<file path="src/rtl/sys_defs.svh">
// Shared system definitions: address width and memory bus command encodings.
`ifndef SYS_DEFS_SVH
`define SYS_DEFS_SVH

`define XLEN 32

typedef enum logic [1:0] {
    BUS_NONE  = 2'h0,
    BUS_LOAD  = 2'h1,
    BUS_STORE = 2'h2
} BUS_COMMAND;

`endif

</file>
<file path="src/rtl/mem_arbiter_pkg.sv">
// Types shared by the memory arbiter and its tag table; pulls bus encodings from sys_defs.
// No logic, no latency; no flow control.
package mem_arbiter_pkg;
`include "sys_defs.svh"

    localparam int XLEN_W   = `XLEN;
    localparam int TAG_W    = 4;
    localparam int NUM_TAGS = 16;
    localparam int CNT_W    = 5;

    typedef enum logic {
        OWNER_ICACHE = 1'b0,
        OWNER_DCACHE = 1'b1
    } MEM_OWNER;

    typedef struct packed {
        logic     valid;
        MEM_OWNER owner;
    } owner_entry_t;

endpackage

</file>
<file path="src/rtl/mem_tag_table.sv">
// Tag-indexed owner table: combinational lookup of the pre-edge entry, write-after-clear at the edge,
// popcount of the registered entries. Tag 0 is never stored; no backpressure.
import mem_arbiter_pkg::*;

module mem_tag_table (
    input  logic             clk,
    input  logic             reset,
    input  logic             wr_en_i,
    input  logic [TAG_W-1:0] wr_tag_i,
    input  MEM_OWNER         wr_owner_i,
    input  logic [TAG_W-1:0] rd_tag_i,
    output logic             rd_hit_o,
    output MEM_OWNER         rd_owner_o,
    output logic [CNT_W-1:0] cnt_o
);

    owner_entry_t [NUM_TAGS-1:0] owner_q, owner_d;

    assign rd_hit_o   = (rd_tag_i != '0) && owner_q[rd_tag_i].valid;
    assign rd_owner_o = owner_q[rd_tag_i].owner;

    // A return and a new grant on the same tag: the clear is applied first so the new entry survives.
    always_comb begin
        owner_d = owner_q;
        if (rd_hit_o) begin
            owner_d[rd_tag_i].valid = 1'b0;
        end
        if (wr_en_i && (wr_tag_i != '0)) begin
            owner_d[wr_tag_i].valid = 1'b1;
            owner_d[wr_tag_i].owner = wr_owner_i;
        end
        owner_d[0] = '0;
    end

    always_ff @(posedge clk or negedge reset) begin
        if (!reset) begin
            owner_q <= '0;
        end else begin
            owner_q <= owner_d;
        end
    end

    always_comb begin
        cnt_o = '0;
        for (int i = 1; i < NUM_TAGS; i++) begin
            cnt_o = cnt_o + {{(CNT_W-1){1'b0}}, owner_q[i].valid};
        end
    end

endmodule

</file>
<file path="src/rtl/mem_arbiter.sv">
// icache/dcache memory arbiter: same-cycle grant, tag-owner return routing; rejected requests retry themselves.
// ARB_STARVE_GUARD_EN enables the icache starvation guard (otherwise strict dcache priority).
import mem_arbiter_pkg::*;

module mem_arbiter #(
    parameter int STARVE_LIMIT = 4
) (
    input  logic              clk,
    input  logic              reset,
    input  logic [1:0]        icache_command,
    input  logic [XLEN_W-1:0] icache_addr,
    input  logic [1:0]        dcache_command,
    input  logic [XLEN_W-1:0] dcache_addr,
    input  logic [63:0]       dcache_data,
    input  logic [3:0]        mem2proc_response,
    input  logic [63:0]       mem2proc_data,
    input  logic [3:0]        mem2proc_tag,
    output logic [1:0]        proc2mem_command,
    output logic [XLEN_W-1:0] proc2mem_addr,
    output logic [63:0]       proc2mem_data,
    output logic [3:0]        icache_response,
    output logic [3:0]        dcache_response,
    output logic [63:0]       icache_data_out,
    output logic [3:0]        icache_tag,
    output logic [63:0]       dcache_data_out,
    output logic [3:0]        dcache_tag,
    output logic [4:0]        outstanding_cnt
);

    logic              ic_req, dc_req;
    logic              grant_ic, grant_dc;
    logic              starve_fire;
    logic [1:0]        gnt_cmd;
    logic [XLEN_W-1:0] gnt_addr;
    logic [63:0]       gnt_data;
    logic              tbl_wr_en;
    logic              rd_hit;
    MEM_OWNER          rd_owner;

    assign ic_req = (icache_command != BUS_NONE);
    assign dc_req = (dcache_command != BUS_NONE);

`ifdef ARB_STARVE_GUARD_EN
    logic [2:0] starve_q, starve_d;

    assign starve_fire = (int'(starve_q) + 1 >= STARVE_LIMIT);

    always_comb begin
        starve_d = '0;
        if (ic_req && !grant_ic) begin
            starve_d = (starve_q == 3'd7) ? starve_q : starve_q + 3'd1;
        end
    end

    always_ff @(posedge clk or negedge reset) begin
        if (!reset) begin
            starve_q <= '0;
        end else begin
            starve_q <= starve_d;
        end
    end
`else
    assign starve_fire = 1'b0;
`endif

    assign grant_ic = ic_req && (!dc_req || starve_fire);
    assign grant_dc = dc_req && !grant_ic;

    always_comb begin
        gnt_cmd  = BUS_NONE;
        gnt_addr = '0;
        gnt_data = '0;
        if (grant_dc) begin
            gnt_cmd  = dcache_command;
            gnt_addr = dcache_addr;
            gnt_data = dcache_data;
        end else if (grant_ic) begin
            gnt_cmd  = icache_command;
            gnt_addr = icache_addr;
        end
    end

    // Only accepted loads expect data back; stores and rejections leave the table alone.
    assign tbl_wr_en = (gnt_cmd == BUS_LOAD) && (mem2proc_response != '0);

    mem_tag_table u_tag_table (
        .clk        (clk),
        .reset      (reset),
        .wr_en_i    (tbl_wr_en),
        .wr_tag_i   (mem2proc_response),
        .wr_owner_i (grant_ic ? OWNER_ICACHE : OWNER_DCACHE),
        .rd_tag_i   (mem2proc_tag),
        .rd_hit_o   (rd_hit),
        .rd_owner_o (rd_owner),
        .cnt_o      (outstanding_cnt)
    );

    always_comb begin
        proc2mem_command = BUS_NONE;
        proc2mem_addr    = '0;
        proc2mem_data    = '0;
        icache_response  = '0;
        dcache_response  = '0;
        icache_data_out  = '0;
        icache_tag       = '0;
        dcache_data_out  = '0;
        dcache_tag       = '0;
        if (reset) begin
            proc2mem_command = gnt_cmd;
            proc2mem_addr    = gnt_addr;
            proc2mem_data    = gnt_data;
            if (grant_ic) icache_response = mem2proc_response;
            if (grant_dc) dcache_response = mem2proc_response;
            if (rd_hit) begin
                if (rd_owner == OWNER_ICACHE) begin
                    icache_data_out = mem2proc_data;
                    icache_tag      = mem2proc_tag;
                end else begin
                    dcache_data_out = mem2proc_data;
                    dcache_tag      = mem2proc_tag;
                end
            end
        end
    end

endmodule

</file>
<file path="config.mk">
export PLATFORM = asap7
export DESIGN_NAME = mem_arbiter
export DESIGN_NICKNAME = d
export VERILOG_FILES = /design/src/rtl/mem_arbiter_pkg.sv /design/src/rtl/mem_tag_table.sv /design/src/rtl/mem_arbiter.sv
export VERILOG_INCLUDE_DIRS = /design/src /design/src/rtl
export SDC_FILE = /design/constraint.sdc
export NUM_CORES = 1
export LEC_CHECK = 0
export BUFFER_PORTS_ARGS = -buffer_cell BUFx3_ASAP7_75t_R
export CORE_MARGIN = 2
export CORE_UTILIZATION = 40
export CORNER = BC
export CTS_CLUSTER_SIZE = 12
export DETAILED_ROUTE_END_ITERATION = 6
export PLACE_DENSITY = 0.87
export SLEW_MARGIN = 15
export SYNTH_ARGS = -nofsm -noshare
export SYNTH_HDL_FRONTEND = slang
export SYNTH_SLANG_ARGS = --single-unit
</file>
<file path="constraint.sdc">
# times in ps, capacitances in fF
create_clock -name clk -period 440 [get_ports clk]
set_input_delay 44 -clock clk [delete_from_list [all_inputs] [get_ports clk]]
set_output_delay 44 -clock clk [all_outputs]
set_load 1 [all_outputs]
</file>
======== Word-level counts from Yosys, hierarchy flattened ========
Index checks and enable logic that the tools add are counted.
cells by class
  add/sub/neg operators ................... 14
  $lt $le $gt $ge ......................... 4
  equal/unequal tests ..................... 1
  muxes and demuxes ....................... 38
  reductions and logical operators ........ 13
operator list
  kind                                                                           count
  64-bit 2-to-1 mux                                                              8
  32-bit 2-to-1 mux                                                              5
  32-bit bitwise mux                                                             3
  5-bit by 1-bit adder with 5-bit output                                         13
  4-bit 2-to-1 mux                                                               10
  2-bit demux with 4-bit select                                                  3
  2-bit 2-to-1 mux                                                               6
  4-bit by 5-bit less-than comparator with 1-bit output (second input constant)  2
  2-bit binary-select mux with 4-bit select                                      1
  4-bit by 1-bit >= comparator with 1-bit output (second input constant)         2
  4-bit nonzero test                                                             2
  1-bit logical AND                                                              7
  2-bit nonzero test                                                             2
  1-bit by 1-bit adder with 2-bit output                                         1
  2-bit by 1-bit equality test with 1-bit output (second input constant)         1
  1-bit zero test                                                                2
  1-bit 2-to-1 mux                                                               2
word-level totals
  flip-flop bits (word level) ............. 30
  output and inout port bits .............. 247
  word-level logic and storage cells ...... 100

======== Longest topological paths before layout ========
Gate-level depths: netlist of the first run.
  depth in word-level cells ............... 14
  gate-level depth with buffers ........... 13
  mapped depth without buffers ............ 13

======== By module ========
From an unflattened synthesis of the first run, not the netlist that was laid out.
unflattened totals
  cells, all modules ...................... 504
  area total of the unflattened synthesis .. 54.179 um^2
by module, submodules not included
  module         times used  cells each  area an instance (um^2)  sequential area each (um^2)
  mem_tag_table  1           215         28.183                   11.372
  mem_arbiter    1           289         25.996                   0.000

======== Worst setup path before layout of the first run ========
No wires, ideal clock.
  path kind ............................... flip-flop to output port
  from .................................... register u_tag_table.owner_q[5] (netlist name)
  to ...................................... output outstanding_cnt[2]
  arrival time ............................ 371.7 ps
  required time ........................... 396.0 ps
  slack ................................... 24.3 ps
  stages on the path, launching flop included .. 14
  path buffers ............................ 0
  cell sequence ........................... DFFASRHQNx1 XNOR2x2 FAx1 INVx1 FAx1 INVx1 FAx1 INVx1 FAx1 NAND2x1 FAx1 XNOR2x2 XNOR2x2 XNOR2x2
between the ends
  longest elaborated chain between the ends .. 14
ends and longest elaborated chain
  what                                                   RTL line             RTL
  from (decl)                                            mem_tag_table.sv:17  owner_entry_t [NUM_TAGS-1:0] owner_q, owner_d;
  from (signal assigned)                                 mem_tag_table.sv:39  owner_q <= owner_d;
  1-bit by 1-bit adder with 2-bit output                 mem_tag_table.sv:46  cnt_o = cnt_o + {{(CNT_W-1){1'b0}}, owner_q[i].valid};
  5-bit by 1-bit adder with 5-bit output (13 in series)  mem_tag_table.sv:46
  to (decl)                                              mem_arbiter.sv:27    output logic [4:0] outstanding_cnt
Every way passes these cells.

======== Worst setup path after layout of the first run ========
  from .................................... register u_tag_table.owner_q[3] (netlist name)
  to ...................................... output outstanding_cnt[2]
Same word-level chain as after synthesis.

==> results by group, run 1 <==
Outcome
  • Status: finished with violations
  • Failing checks: negative setup slack

Cells and area
  • Commonest cells after routing, fill and taps aside: BUFx3 (461), AND2x2 (149), AND3x1 (77), AND5x1 (65), INVx1 (38)
  • # diodes: 0
  • Largest Register: u_tag_table.owner_q
  • Share of layout cells above drive strength 1: 63.5%
  • Number of flip-flops in the largest register: 30
  • Syn-to-layout area delta: 56.8%
  • Nets: 1,264
  • Biggest regs: u_tag_table.owner_q (30)
  • Leading cell type in the layout, fill and taps excluded: BUFx3

Die
  • Die extent in x: 17.1 µm
  • Die footprint: 291 µm²
  • Die Span Y: 17.1 µm
  • Core Area: 165 µm²
  • IO Pins: 453
  • Row cnt: 47
  • Initial Util: 41.4%

Clocking
  • H-tree depth: 2
  • Root Buffer: BUFx4
  • Worst-path clk slew: 14 ps
  • Clk sinks: 30
  • Total CTS buffers: 5
  • Post-CTS Hold Buffers: 0
  • Worst-skew pair later-pin latency: 40 ps
  • CTS max path bufs: 2
  • CTS tree: done

Synthesis
  • Number of synthesized register bits: 30
  • Syn_area_per_cell: 0.108 µm²
  • Yosys warns: 1
  • Ys async rst share: 100%
  • Syn Inst Count: 631
  • Prevailing post-synth register cell: DFFASRHQNx1
  • Netlist cell types: 34
  • Mapped Area: 68.3 µm²
  • Register area share after synthesis: 16.6%

Worst setup path
  • CP Max Fanout: 2
  • Path depth of the worst reg2reg path: 3
  • Reg2Reg Capture Point: u_tag_table.owner_q[5]
  • Max incr delay on CP: 45 ps
  • CP endpoint kind: primary output
  • Critical-path cell list: XNOR2x2 > FAx1 > INVx1 > FAx1 > INVx1 > FAx1 > INVx1 > FAx1 > BUFx3 > NAND2x2 > FAx1 > XNOR2x2 > XNOR2x2 > XNOR2x2 > BUFx3
  • Slowest stage cell, crit path: DFFASRHQNx1
  • Crit path buffers/inverters: 5
  • Critical Path AT: 419 ps
  • Top cell family by delay on the critical path: adder cells
  • Critical path type: reg2out
  • Critical path startpoint category: flop
  • Worst Path Required: 396 ps
  • Most used cell, CP: FAx1
  • Setup slack, reg-to-reg: 340 ps
  • R2r startpoint: u_tag_table.owner_q[5]

Drt
  • Starting DRC count in detailed routing: 295
  • Antenna Nets Post-Route: 0
  • Via density per instance: 7.20
  • M4 WL: 807 µm
  • Wire length on M3: 1370 µm
  • Number of remaining DRC errors: 0
  • WL/cell: 2.98 µm
  • Pre-Repair DR Iteration Count: 4
  • Drt total wl: 3410 µm
  • Via count: 8,225
  • DRT M2 WL: 942 µm

Power
  • P_leak: 75.8 nW
  • VDD IR-drop max: 5.88 mV
  • Power, Total: 0.923 mW
  • Cell Pwr Density: 8620 nW/µm²

Placed design
  • Final HPWL DP: 2880 µm
  • RePlAce Congestion: 0.678
  • PortBufs: 451

Global routing
  • Global Route Usage Sum: 13.3%
  • Pin count of the biggest net entering global routing: 124
  • Grt total ovfl: 0
  • Number of global-route vias before repair: 7,525
  • First-pass GRT wire length: 4750 µm

STA
  • Fin crit share: 105%
  • Setup TNS: -23.2 ps
  • Final clock skew: 0 ps
  • Worst-Margin Slew: 206 ps
  • Slew margin rel.: 35.5%
  • RSZ-0062 raised after global routing: yes
  • PnR worst setup slack: -23.2 ps
  • Final Hold Fails: 0
  • Slew Limit Fails: 0
  • Final setup violation count: 1
  • Peak Freq: 2160 MHz
  • Final Critical Period: 463 ps

Min path
  • Hold Path Class: in2async

Job
  • Maxcap violations: 0
[kinds of logic (layout without fill, tap and decap cells)]
family	after synthesis	in the layout	synth area share (%)
flip-flops	30	30	16.6
XOR/XNOR	6	6	1.41
AND/OR/NAND/NOR	367	367	50.5
other	2	31	0.128
AO/OA/AOI/OAI	91	91	15.3
adder cells (fa/ha/maj)	11	11	3.07
buffers and inverters	124	513	13.0
[layer usage]
metal | GRT usage, % | vias up | share of wire [%]
M2 | 22.0 | 4091 | 28
M1 | - | 3060 | -
M3 | 23.5 | 852 | 40
M4 | 14.5 | 210 | 24
M7 | 0 | - | 0
M6 | 0.237 | 6 | 0.18
M5 | 6.54 | 6 | 8.2
[Yosys cell counts, types with 2 or more instances]
| cell type | n | area, µm² |
|---|---|---|
| AND4x1 | 10 | 1.02 |
| OR3x1 | 10 | 0.875 |
| NOR2x1 | 10 | 0.875 |
| XNOR2x2 | 6 | 0.962 |
| FAx1 | 9 | 1.84 |
| OR2x2 | 3 | 0.262 |
| OAI21x1 | 5 | 0.583 |
| AND5x1 | 65 | 7.58 |
| OA21x2 | 15 | 1.53 |
| BUFx2 | 65 | 4.74 |
| INVx3 | 2 | 0.146 |
| BUFx3 | 5 | 0.437 |
| AO21x1 | 18 | 1.57 |
| AO211x2 | 3 | 0.700 |
| BUFx4f | 5 | 0.583 |
| DFFASRHQNx1 | 30 | 11.4 |
| NAND2x1 | 29 | 2.54 |
| AND3x1 | 77 | 6.74 |
| AOI21x1 | 4 | 0.467 |
| AND2x2 | 149 | 13.0 |
| OR4x1 | 7 | 0.714 |
| BUFx6f | 9 | 1.31 |
| OA211x2 | 9 | 1.05 |
| INVx1 | 38 | 1.66 |
| MAJx2 | 2 | 0.262 |
| OR5x1 | 5 | 0.583 |
| AO32x1 | 33 | 3.85 |
| OAI22x1 | 2 | 0.292 |
[area by class of cell]
class                           instances  area [µm²]
Clock buffer                            6       0.685
Clock inverter                          1      0.0729
Fill cell                             962        58.0
Inverter                               40        1.81
Multi-Input combinational cell        475        48.1
Sequential cell                        30        11.4
Tap cell                               94        2.74
Tie cell                               31        1.36
Timing Repair Buffer                  466        41.1
[power by group]
group	internal (mW)	total, mW	switching (mW)
clock	0.0385	0.0734	0.0349
sequential	0.114	0.133	0.0193
combinational	0.407	0.716	0.309
total	0.560	0.923	0.364
[worst reg2reg max path: cells and delay by family, from the launching register on]
kind,cells,stage delay (ps)
flip-flops,1,45
AO/OA/AOI/OAI,1,11
buffers and inverters,2,32
[worst max-delay path by stage]
stage / start / to / slack [ps] / cells after the start
3_5_place_dp: u_tag_table.owner_q[5] / outstanding_cnt[2] / 6 / 14
5_1_grt: u_tag_table.owner_q[3] / outstanding_cnt[2] / -40 / 15
4_1_cts: u_tag_table.owner_q[3] / outstanding_cnt[2] / -26 / 15
2_1_floorplan: u_tag_table.owner_q[5] / outstanding_cnt[2] / 24 / 13
3_3_place_gp: u_tag_table.owner_q[5] / outstanding_cnt[2] / 21 / 14
6_report: u_tag_table.owner_q[3] / outstanding_cnt[2] / -23 / 15
[metrics by stage]
step | instances | util (%) | cell area [µm²] | worst slack, ps | hold WS (ps)
after CTS | 1143 | 64.9 | 107 | -25.8 | 2.57
after global placement | 1134 | 64.3 | 106 | 20.8 | 47.0
after floorplan | 660 | - | 69.6 | 24.3 | 27.1
after global routing | 1143 | 64.9 | 107 | -39.9 | 2.11
after detailed placement | 1134 | 64.3 | 106 | 6.30 | 46.9
final | 1143 | 64.9 | 107 | -23.2 | 1.99
[timing repair]
action,CTS,global route
gates cloned,0,0
setup buffers,2,0
pin swaps,4,0
gates resized for setup,1,0
setup endpoints to repair,1,1
(Power assumes the default switching activity.)
==> run 2, diff against run 1 <==
- PLACE_DENSITY: 0.87 -> 0.81
==> run 2 against run 1 <==
The flow still finishes with violations (negative setup slack). Via count down 0.22%. Routed wire length up 1.1%. Register-to-register slack about the same. Cell area about the same. Combinational power about the same. Hold slack better by 2.5 ps. Non-clock buffer count down 1.
==> results by group, run 2 (synthesized netlist as in run 1, its figures left out) <==
Clocking
  • CTS tree: done
  • Root Buffer: BUFx4
  • CTS max path bufs: 2 (unchanged)
  • H-tree depth: 2 (unchanged)
  • Worst-path clk slew: 13 ps (about the same)
  • Post-CTS Hold Buffers: 0 (unchanged)
  • Worst-skew pair later-pin latency: 39 ps (about the same)
  • Clk sinks: 30 (unchanged)
  • Total CTS buffers: 5 (unchanged)

Worst setup path
  • Critical path startpoint category: flop
  • CP Max Fanout: 2 (unchanged)
  • Critical Path AT: 416 ps (-3 ps)
  • CP endpoint kind: primary output
  • Path depth of the worst reg2reg path: 2 (-1)
  • R2r startpoint: u_tag_table.owner_q[7]
  • Setup slack, reg-to-reg: 340 ps (about the same)
  • Worst Path Required: 396 ps (about the same)
  • Critical path type: reg2out
  • Reg2Reg Capture Point: u_tag_table.owner_q[7]

Placed design
  • RePlAce Congestion: 0.644 (-5.1%)
  • Placement Cell Area: 106 µm² (about the same)
  • PortBufs: 451 (unchanged)
  • Final HPWL DP: 2940 µm (+2.0%)
  • Place WS: 10.4 ps (+4.12 ps)

Cells and area
  • Share of layout cells above drive strength 1: 63.4% (-0.070 points)
  • Design Area, Final: 107 µm² (about the same)
  • Largest Register: u_tag_table.owner_q
  • Commonest cells after routing, fill and taps aside: BUFx3 (459), AND2x2 (149), AND3x1 (77), AND5x1 (65), INVx1 (38)
  • Biggest regs: u_tag_table.owner_q (30)
  • Nets: 1,263 (-0.079%)
  • # diodes: 0 (unchanged)
  • Layout Utilization: 64.8% (about the same)
  • Number of flip-flops in the largest register: 30 (unchanged)
  • Syn-to-layout area delta: 56.7% (about the same)
  • Leading cell type in the layout, fill and taps excluded: BUFx3

Drt
  • Via count: 8,207 (-0.22%)
  • Antenna Nets Post-Route: 0 (unchanged)
  • Drt total wl: 3450 µm (+1.1%)
  • WL/cell: 3.02 µm (+1.3%)
  • Number of remaining DRC errors: 0 (unchanged)
  • Pre-Repair DR Iteration Count: 4 (unchanged)
  • Starting DRC count in detailed routing: 272 (-7.8%)
  • Via density per instance: 7.19 (about the same)

STA
  • Worst-Margin Slew: 125 ps (-81.3 ps)
  • Final setup violation count: 1 (unchanged)
  • Final hold slack: 4.53 ps (+2.54 ps)
  • Slew Limit Fails: 0 (unchanged)
  • Fin crit share: 105% (-0.74 points)
  • Final clock skew: 0 ps (unchanged)
  • Final Critical Period: 460 ps (-3.25 ps)
  • RSZ-0062 raised after global routing: yes
  • Final Hold Fails: 0 (unchanged)
  • Slew margin rel.: 60.9% (+25 points)
  • Setup TNS: -19.9 ps (+3.25 ps)
  • PnR worst setup slack: -19.9 ps (+3.25 ps)
  • Peak Freq: 2170 MHz (+0.71%)

Power
  • Combinational share of power: 77.9% (+0.3 points)
  • Net Sw Frac: 39.3% (-0.092 points)
  • VDD IR-drop max: 5.91 mV (+0.51%)
  • Clock power frac: 7.6% (-0.3 points)
  • Cell Pwr Density: 8580 nW/µm² (-0.46%)
  • Power Internal: 0.557 mW (-0.40%)
  • P_leak: 75.7 nW (about the same)
  • P_sw: 0.361 mW (-0.78%)
  • Register share of total power: 14.6% (about the same)

Global routing
  • Number of global-route vias before repair: 7,303 (-3.0%)
  • Pin count of the biggest net entering global routing: 107 (-14%)
  • Grt total ovfl: 0 (unchanged)
  • First-pass GRT wire length: 4750 µm (about the same)
  • Global Route Usage Sum: 13.4% (+0.072 points)

Die
  • Die extent in x: 17.1 µm (unchanged)
  • Initial Util: 41.4% (unchanged)
  • Core Area: 165 µm² (unchanged)
  • Die footprint: 291 µm² (unchanged)
  • Row cnt: 47 (unchanged)
  • IO Pins: 453 (unchanged)
  • Die Span Y: 17.1 µm (unchanged)

Outcome
  • Failing checks: negative setup slack
  • Status: finished with violations

Job
  • Maxcap violations: 0 (unchanged)

Min path
  • Hold Path Class: in2async
## run 2: cell types whose count changed in the layout (fill, tap and decap cells not counted)
cell	change
BUFx3	-2
BUFx6f	+1
INVx3	-1
## run 2: critical path: stages (launching register included)
cell and delay (ps):
DFFASRHQNx1 45, XNOR2x2 30, FAx1 31, INVx1 15, FAx1 32, INVx1 16
FAx1 32, INVx1 15, FAx1 29, BUFx3 19, NAND2x2 8, FAx1 18
XNOR2x2 28, XNOR2x2 21, XNOR2x2 24, BUFx3 13
## run 2: cell type report
| cell class | instances | area, µm² |
|---|---|---|
| flip-flops and latches | 30 | 11.4 |
| clock buffers | 6 | 0.685 |
| well taps | 94 | 2.74 |
| tie cells | 31 | 1.36 |
| multi-input cells | 475 | 48.1 |
| inverters | 40 | 1.81 |
| repair buffers | 465 | 41.0 |
| fillers | 931 | 58.1 |
## run 2: per-layer routing
metal / up-vias / share of wire [%] / routed length (µm) / global-route usage [%]
M1: 3057 / - / - / -
M2: 4015 / 27 / 936 / 22.6
M3: 899 / 40 / 1360 / 22.8
M4: 226 / 24 / 839 / 14.6
M5: 4 / 8.7 / 299 / 7.01
M6: 6 / 0.29 / 10 / 0.409
M7: - / 0 / 0 / 0
## run 2: repair_timing
action / in CTS / in global routing
setup buffers: 1 / 0
pin swaps: 5 / 5
gates resized for setup: 1 / 0
setup endpoints to repair: 1 / 1
## run 2: power groups by stage
| stage | combinational (mW) | clock (mW) | sequential, mW |
|---|---|---|---|
| floorplan | 0.460 | 0 | 0.135 |
| global placement | 0.697 | 0 | 0.135 |
| detailed placement | 0.703 | 0 | 0.136 |
| CTS | 0.722 | 0.0700 | 0.134 |
| global route | 0.752 | 0.0731 | 0.135 |
| finish | 0.715 | 0.0696 | 0.134 |
## run 2: stage by stage
stage	instances	total power, mW
CTS	1141	0.926
finish	1141	0.918
floorplan	660	0.596
global placement	1134	0.832
detailed placement	1134	0.839
global route	1141	0.960
## run 2: worst max-delay path by stage
stage | start | cells past startpoint | endpoint | slack [ps]
6_report | u_tag_table.owner_q[5] | 15 | outstanding_cnt[2] | -20
5_1_grt | u_tag_table.owner_q[3] | 15 | outstanding_cnt[2] | -42
4_1_cts | u_tag_table.owner_q[3] | 15 | outstanding_cnt[2] | -25
3_5_place_dp | u_tag_table.owner_q[5] | 14 | outstanding_cnt[2] | 10
3_3_place_gp | u_tag_table.owner_q[5] | 14 | outstanding_cnt[2] | 20
2_1_floorplan | u_tag_table.owner_q[5] | 13 | outstanding_cnt[2] | 24
==> run 3, diff against run 2 <==
- ABC_AREA: unset -> 1
- PLACE_DENSITY: 0.81 -> 0.79
==> run 3 against run 2 <==
The flow now finishes without violations. Hold slack better by 25 ps. Clock skew stayed put. Fmax is 6.2% higher. Critical path depth is 2 lower. Cell area is 7.7% higher. Final cell count is 1.9% higher. Die area is 6.8% higher. Clock power is 6.0% higher. Core utilization is 0.55 points lower. Global-route usage is 0.79 points lower. Register-to-register slack worse by 6 ps. Area after synthesis is 8.9% higher. Critical path type unchanged.
==> results by group, run 3 <==
Outcome
  • Status: completed

Die
  • Die Span Y: 17.6 µm (+3.3%)
  • IO Pins: 453 (unchanged)
  • Die footprint: 311 µm² (+6.8%)
  • Die extent in x: 17.6 µm (+3.3%)
  • Row cnt: 49 (+4.3%)
  • Initial Util: 41.5% (+0.12 points)
  • Core Area: 179 µm² (+8.6%)

Job
  • Maxcap violations: 0 (unchanged)

Clocking
  • CTS tree: done
  • Worst-skew pair later-pin latency: 41 ps (about the same)
  • CTS max path bufs: 2 (unchanged)
  • Clk sinks: 30 (unchanged)
  • Post-CTS Hold Buffers: 0 (unchanged)
  • Total CTS buffers: 5 (unchanged)
  • H-tree depth: 2 (unchanged)
  • Worst-path clk slew: 15 ps (+2 ps)
  • Root Buffer: BUFx4

Worst setup path
  • Reg2Reg Capture Point: u_tag_table.owner_q[5]
  • CP endpoint: outstanding_cnt[3]
  • Path depth of the worst reg2reg path: 3 (+1)
  • Worst Setup SP: u_tag_table.owner_q[3]
  • Critical-path cell list: XNOR2x2 > FAx1 > INVx1 > FAx1 > INVx1 > FAx1 > INVx1 > FAx1 > NAND2x1 > MAJx2 > MAJx2 > OAI21x1 > BUFx3
  • Slowest stage cell, crit path: DFFASRHQNx1
  • R2r startpoint: u_tag_table.owner_q[5]
  • Critical path type: reg2out
  • Max incr delay on CP: 50 ps (+6 ps)
  • CP endpoint kind: primary output
  • Critical Path AT: 389 ps (-27 ps)
  • Setup slack, reg-to-reg: 334 ps (-6 ps)
  • CP Max Fanout: 4 (+2)
  • Most used cell, CP: FAx1
  • Critical path startpoint category: flop
  • Worst Path Required: 396 ps (about the same)

Global routing
  • Global Route Usage Sum: 12.6% (-0.79 points)
  • Number of global-route vias before repair: 7,157 (-2.0%)
  • Grt total ovfl: 0 (unchanged)
  • First-pass GRT wire length: 4720 µm (-0.74%)
  • Pin count of the biggest net entering global routing: 83 (-22%)

Drt
  • WL/cell: 2.94 µm (-2.9%)
  • Starting DRC count in detailed routing: 197 (-28%)
  • Via count: 7,662 (-6.6%)
  • Drt total wl: 3410 µm (-0.99%)
  • Antenna Nets Post-Route: 0 (unchanged)
  • Pre-Repair DR Iteration Count: 4 (unchanged)
  • Number of remaining DRC errors: 0 (unchanged)
  • Via density per instance: 6.59 (-8.4%)

Cells and area
  • Leading cell type in the layout, fill and taps excluded: BUFx3
  • Share of layout cells above drive strength 1: 53.9% (-9.5 points)
  • Layout Utilization: 64.3% (-0.55 points)
  • Biggest regs: u_tag_table.owner_q (30)
  • Syn-to-layout area delta: 54.9%
  • Non-filler cells, final: 1,163 (+1.9%)
  • Number of flip-flops in the largest register: 30 (unchanged)
  • Commonest cells after routing, fill and taps aside: BUFx3 (457), NOR3x1 (128), INVx1 (109), AND2x2 (72), NOR2x1 (42)
  • Largest Register: u_tag_table.owner_q
  • Design Area, Final: 115 µm² (+7.7%)
  • Nets: 1,280 (+1.3%)
  • # diodes: 0 (unchanged)

Synthesis
  • Syn Inst Count: 622 (-1.4%)
  • Synth cell count leaders: NOR3x1 (128), INVx1 (110), AND2x2 (72)
  • Ys async rst share: 100% (unchanged)
  • Largest area contributor in the netlist: NOR3x1
  • Xor and xnor area share after synthesis: 1.29% (-0.12 points)
  • Yosys warns: 1 (unchanged)
  • Top cells by area, synth: NOR3x1 (28%), DFFASRHQNx1 (15%), AND2x2 (8.5%), INVx1 (6.5%), NOR2x1 (5.1%)
  • Largest family of logic cells by synthesized area: simple AND/OR/NAND/NOR gates
  • Compound-Gate Fraction of Synth Area: 13.1% (-2.2 points)
  • Synthesized-area fraction occupied by adder cells: 2.82% (-0.25 points)
  • Post-synthesis simple-gate area fraction: 53.8% (+3.3 points)
  • Mapped Area: 74.4 µm² (+8.9%)
  • Syn_area_per_cell: 0.120 µm² (+10%)
  • Netlist cell types: 34 (unchanged)
  • Most common cell in the netlist: NOR3x1
  • Number of synthesized register bits: 30 (unchanged)
  • Synth top area share: 27.6% (+8.5 points)
  • Prevailing post-synth register cell: DFFASRHQNx1
  • Register area share after synthesis: 15.3% (-1.4 points)

STA
  • Final Hold Fails: 0 (unchanged)
  • Final hold slack: 29.2 ps (+24.6 ps)
  • RSZ-0062 raised after global routing: yes
  • Slew margin rel.: 46.3% (-15 points)
  • Final clock skew: 0 ps (unchanged)
  • Final Critical Period: 433 ps (-27.0 ps)
  • Worst-Margin Slew: 172 ps (+46.8 ps)
  • Fin crit share: 98.4% (-6.1 points)
  • Final setup violation count: 0 (-1)
  • Slew Limit Fails: 0 (unchanged)
  • Peak Freq: 2310 MHz (+6.2%)

Placed design
  • Final HPWL DP: 3030 µm (+3.1%)
  • PortBufs: 451 (unchanged)
  • RePlAce Congestion: 0.618 (-4.0%)
  • Placed cells: 1,152 (+1.6%)
  • Placement Cell Area: 114 µm² (+7.5%)

Min path
  • Worst Hold Depth: 3
  • Hold Path Class: in2reg

Power
  • P_leak: 67.6 nW (-11%)
  • Power, Total: 0.936 mW (+1.9%)
  • Cell Pwr Density: 8120 nW/µm² (-5.4%)
  • VDD IR-drop max: 6.52 mV (+10%)
[run 3: what timing repair did]
| item | in CTS | in global routing |
|---|---|---|
| cloned | 0 | 0 |
| endpoints found under the hold margin | 0 | 0 |
| setup endpoints to repair | 2 | 3 |
| pin swaps | 0 | 3 |
| resized for setup | 0 | 0 |
| setup buffers | 2 | 2 |
[run 3: cell families after synthesis]
group,count (synthesis)
simple gates,316
buf+inv,167
compound gates,90
flops,30
fa+ha+maj,11
xor+xnor,6
other cells,2
[run 3: cell type report]
cell class / count / area [µm²]
Fill cell: 956 / 64.1
Multi-Input combinational cell: 423 / 52.9
Timing Repair Buffer: 462 / 41.0
Sequential cell: 30 / 11.4
Inverter: 112 / 4.99
Tap cell: 98 / 2.86
Tie cell: 31 / 1.36
Clock buffer: 6 / 0.685
Clock inverter: 1 / 0.0729
[run 3: power breakdown]
group / switching, mW / internal [mW]
Sequential: 0.0224 / 0.116
Combinational: 0.348 / 0.375
Clock: 0.0353 / 0.0385
[run 3: critical path, delay by kind of cell (launching register included)]
kind / cells / cell delay [ps]
adders and majority gates: 6 / 180
DFF: 1 / 50
buffers and inverters: 4 / 58
and+or+nand+nor: 1 / 22
AOI/OAI and AO/OA: 1 / 8
xor gates and xnor gates: 1 / 30
[run 3: worst min-delay path by stage]
stage                                 startpoint                 endpoint
final                       mem2proc_response[2]  u_tag_table.owner_q[21]
after global routing        mem2proc_response[3]   u_tag_table.owner_q[9]
after CTS                   mem2proc_response[2]  u_tag_table.owner_q[21]
after detailed placement  u_tag_table.owner_q[8]   u_tag_table.owner_q[8]
after global placement    u_tag_table.owner_q[8]   u_tag_table.owner_q[8]
after floorplan                            reset  u_tag_table.owner_q[10]
[run 3: metal layers]
| metal | part of all wire, % | routed length (µm) | global-route usage, % |
|---|---|---|---|
| M3 | 38 | 1300 | 21.1 |
| M5 | 9.1 | 312 | 6.64 |
| M6 | 0.70 | 24 | 0.842 |
| M2 | 29 | 998 | 22.6 |
| M4 | 23 | 774 | 12.5 |
| M7 | 0 | 0 | 0 |
[run 3: per-stage QoR]
stage               worst slack, ps  setup TNS (ps)
finish                         7.08               0
detailed placement             37.9               0
floorplan                      65.8               0
global route                  -11.3           -20.0
CTS                            1.34               0
global placement               41.5               0
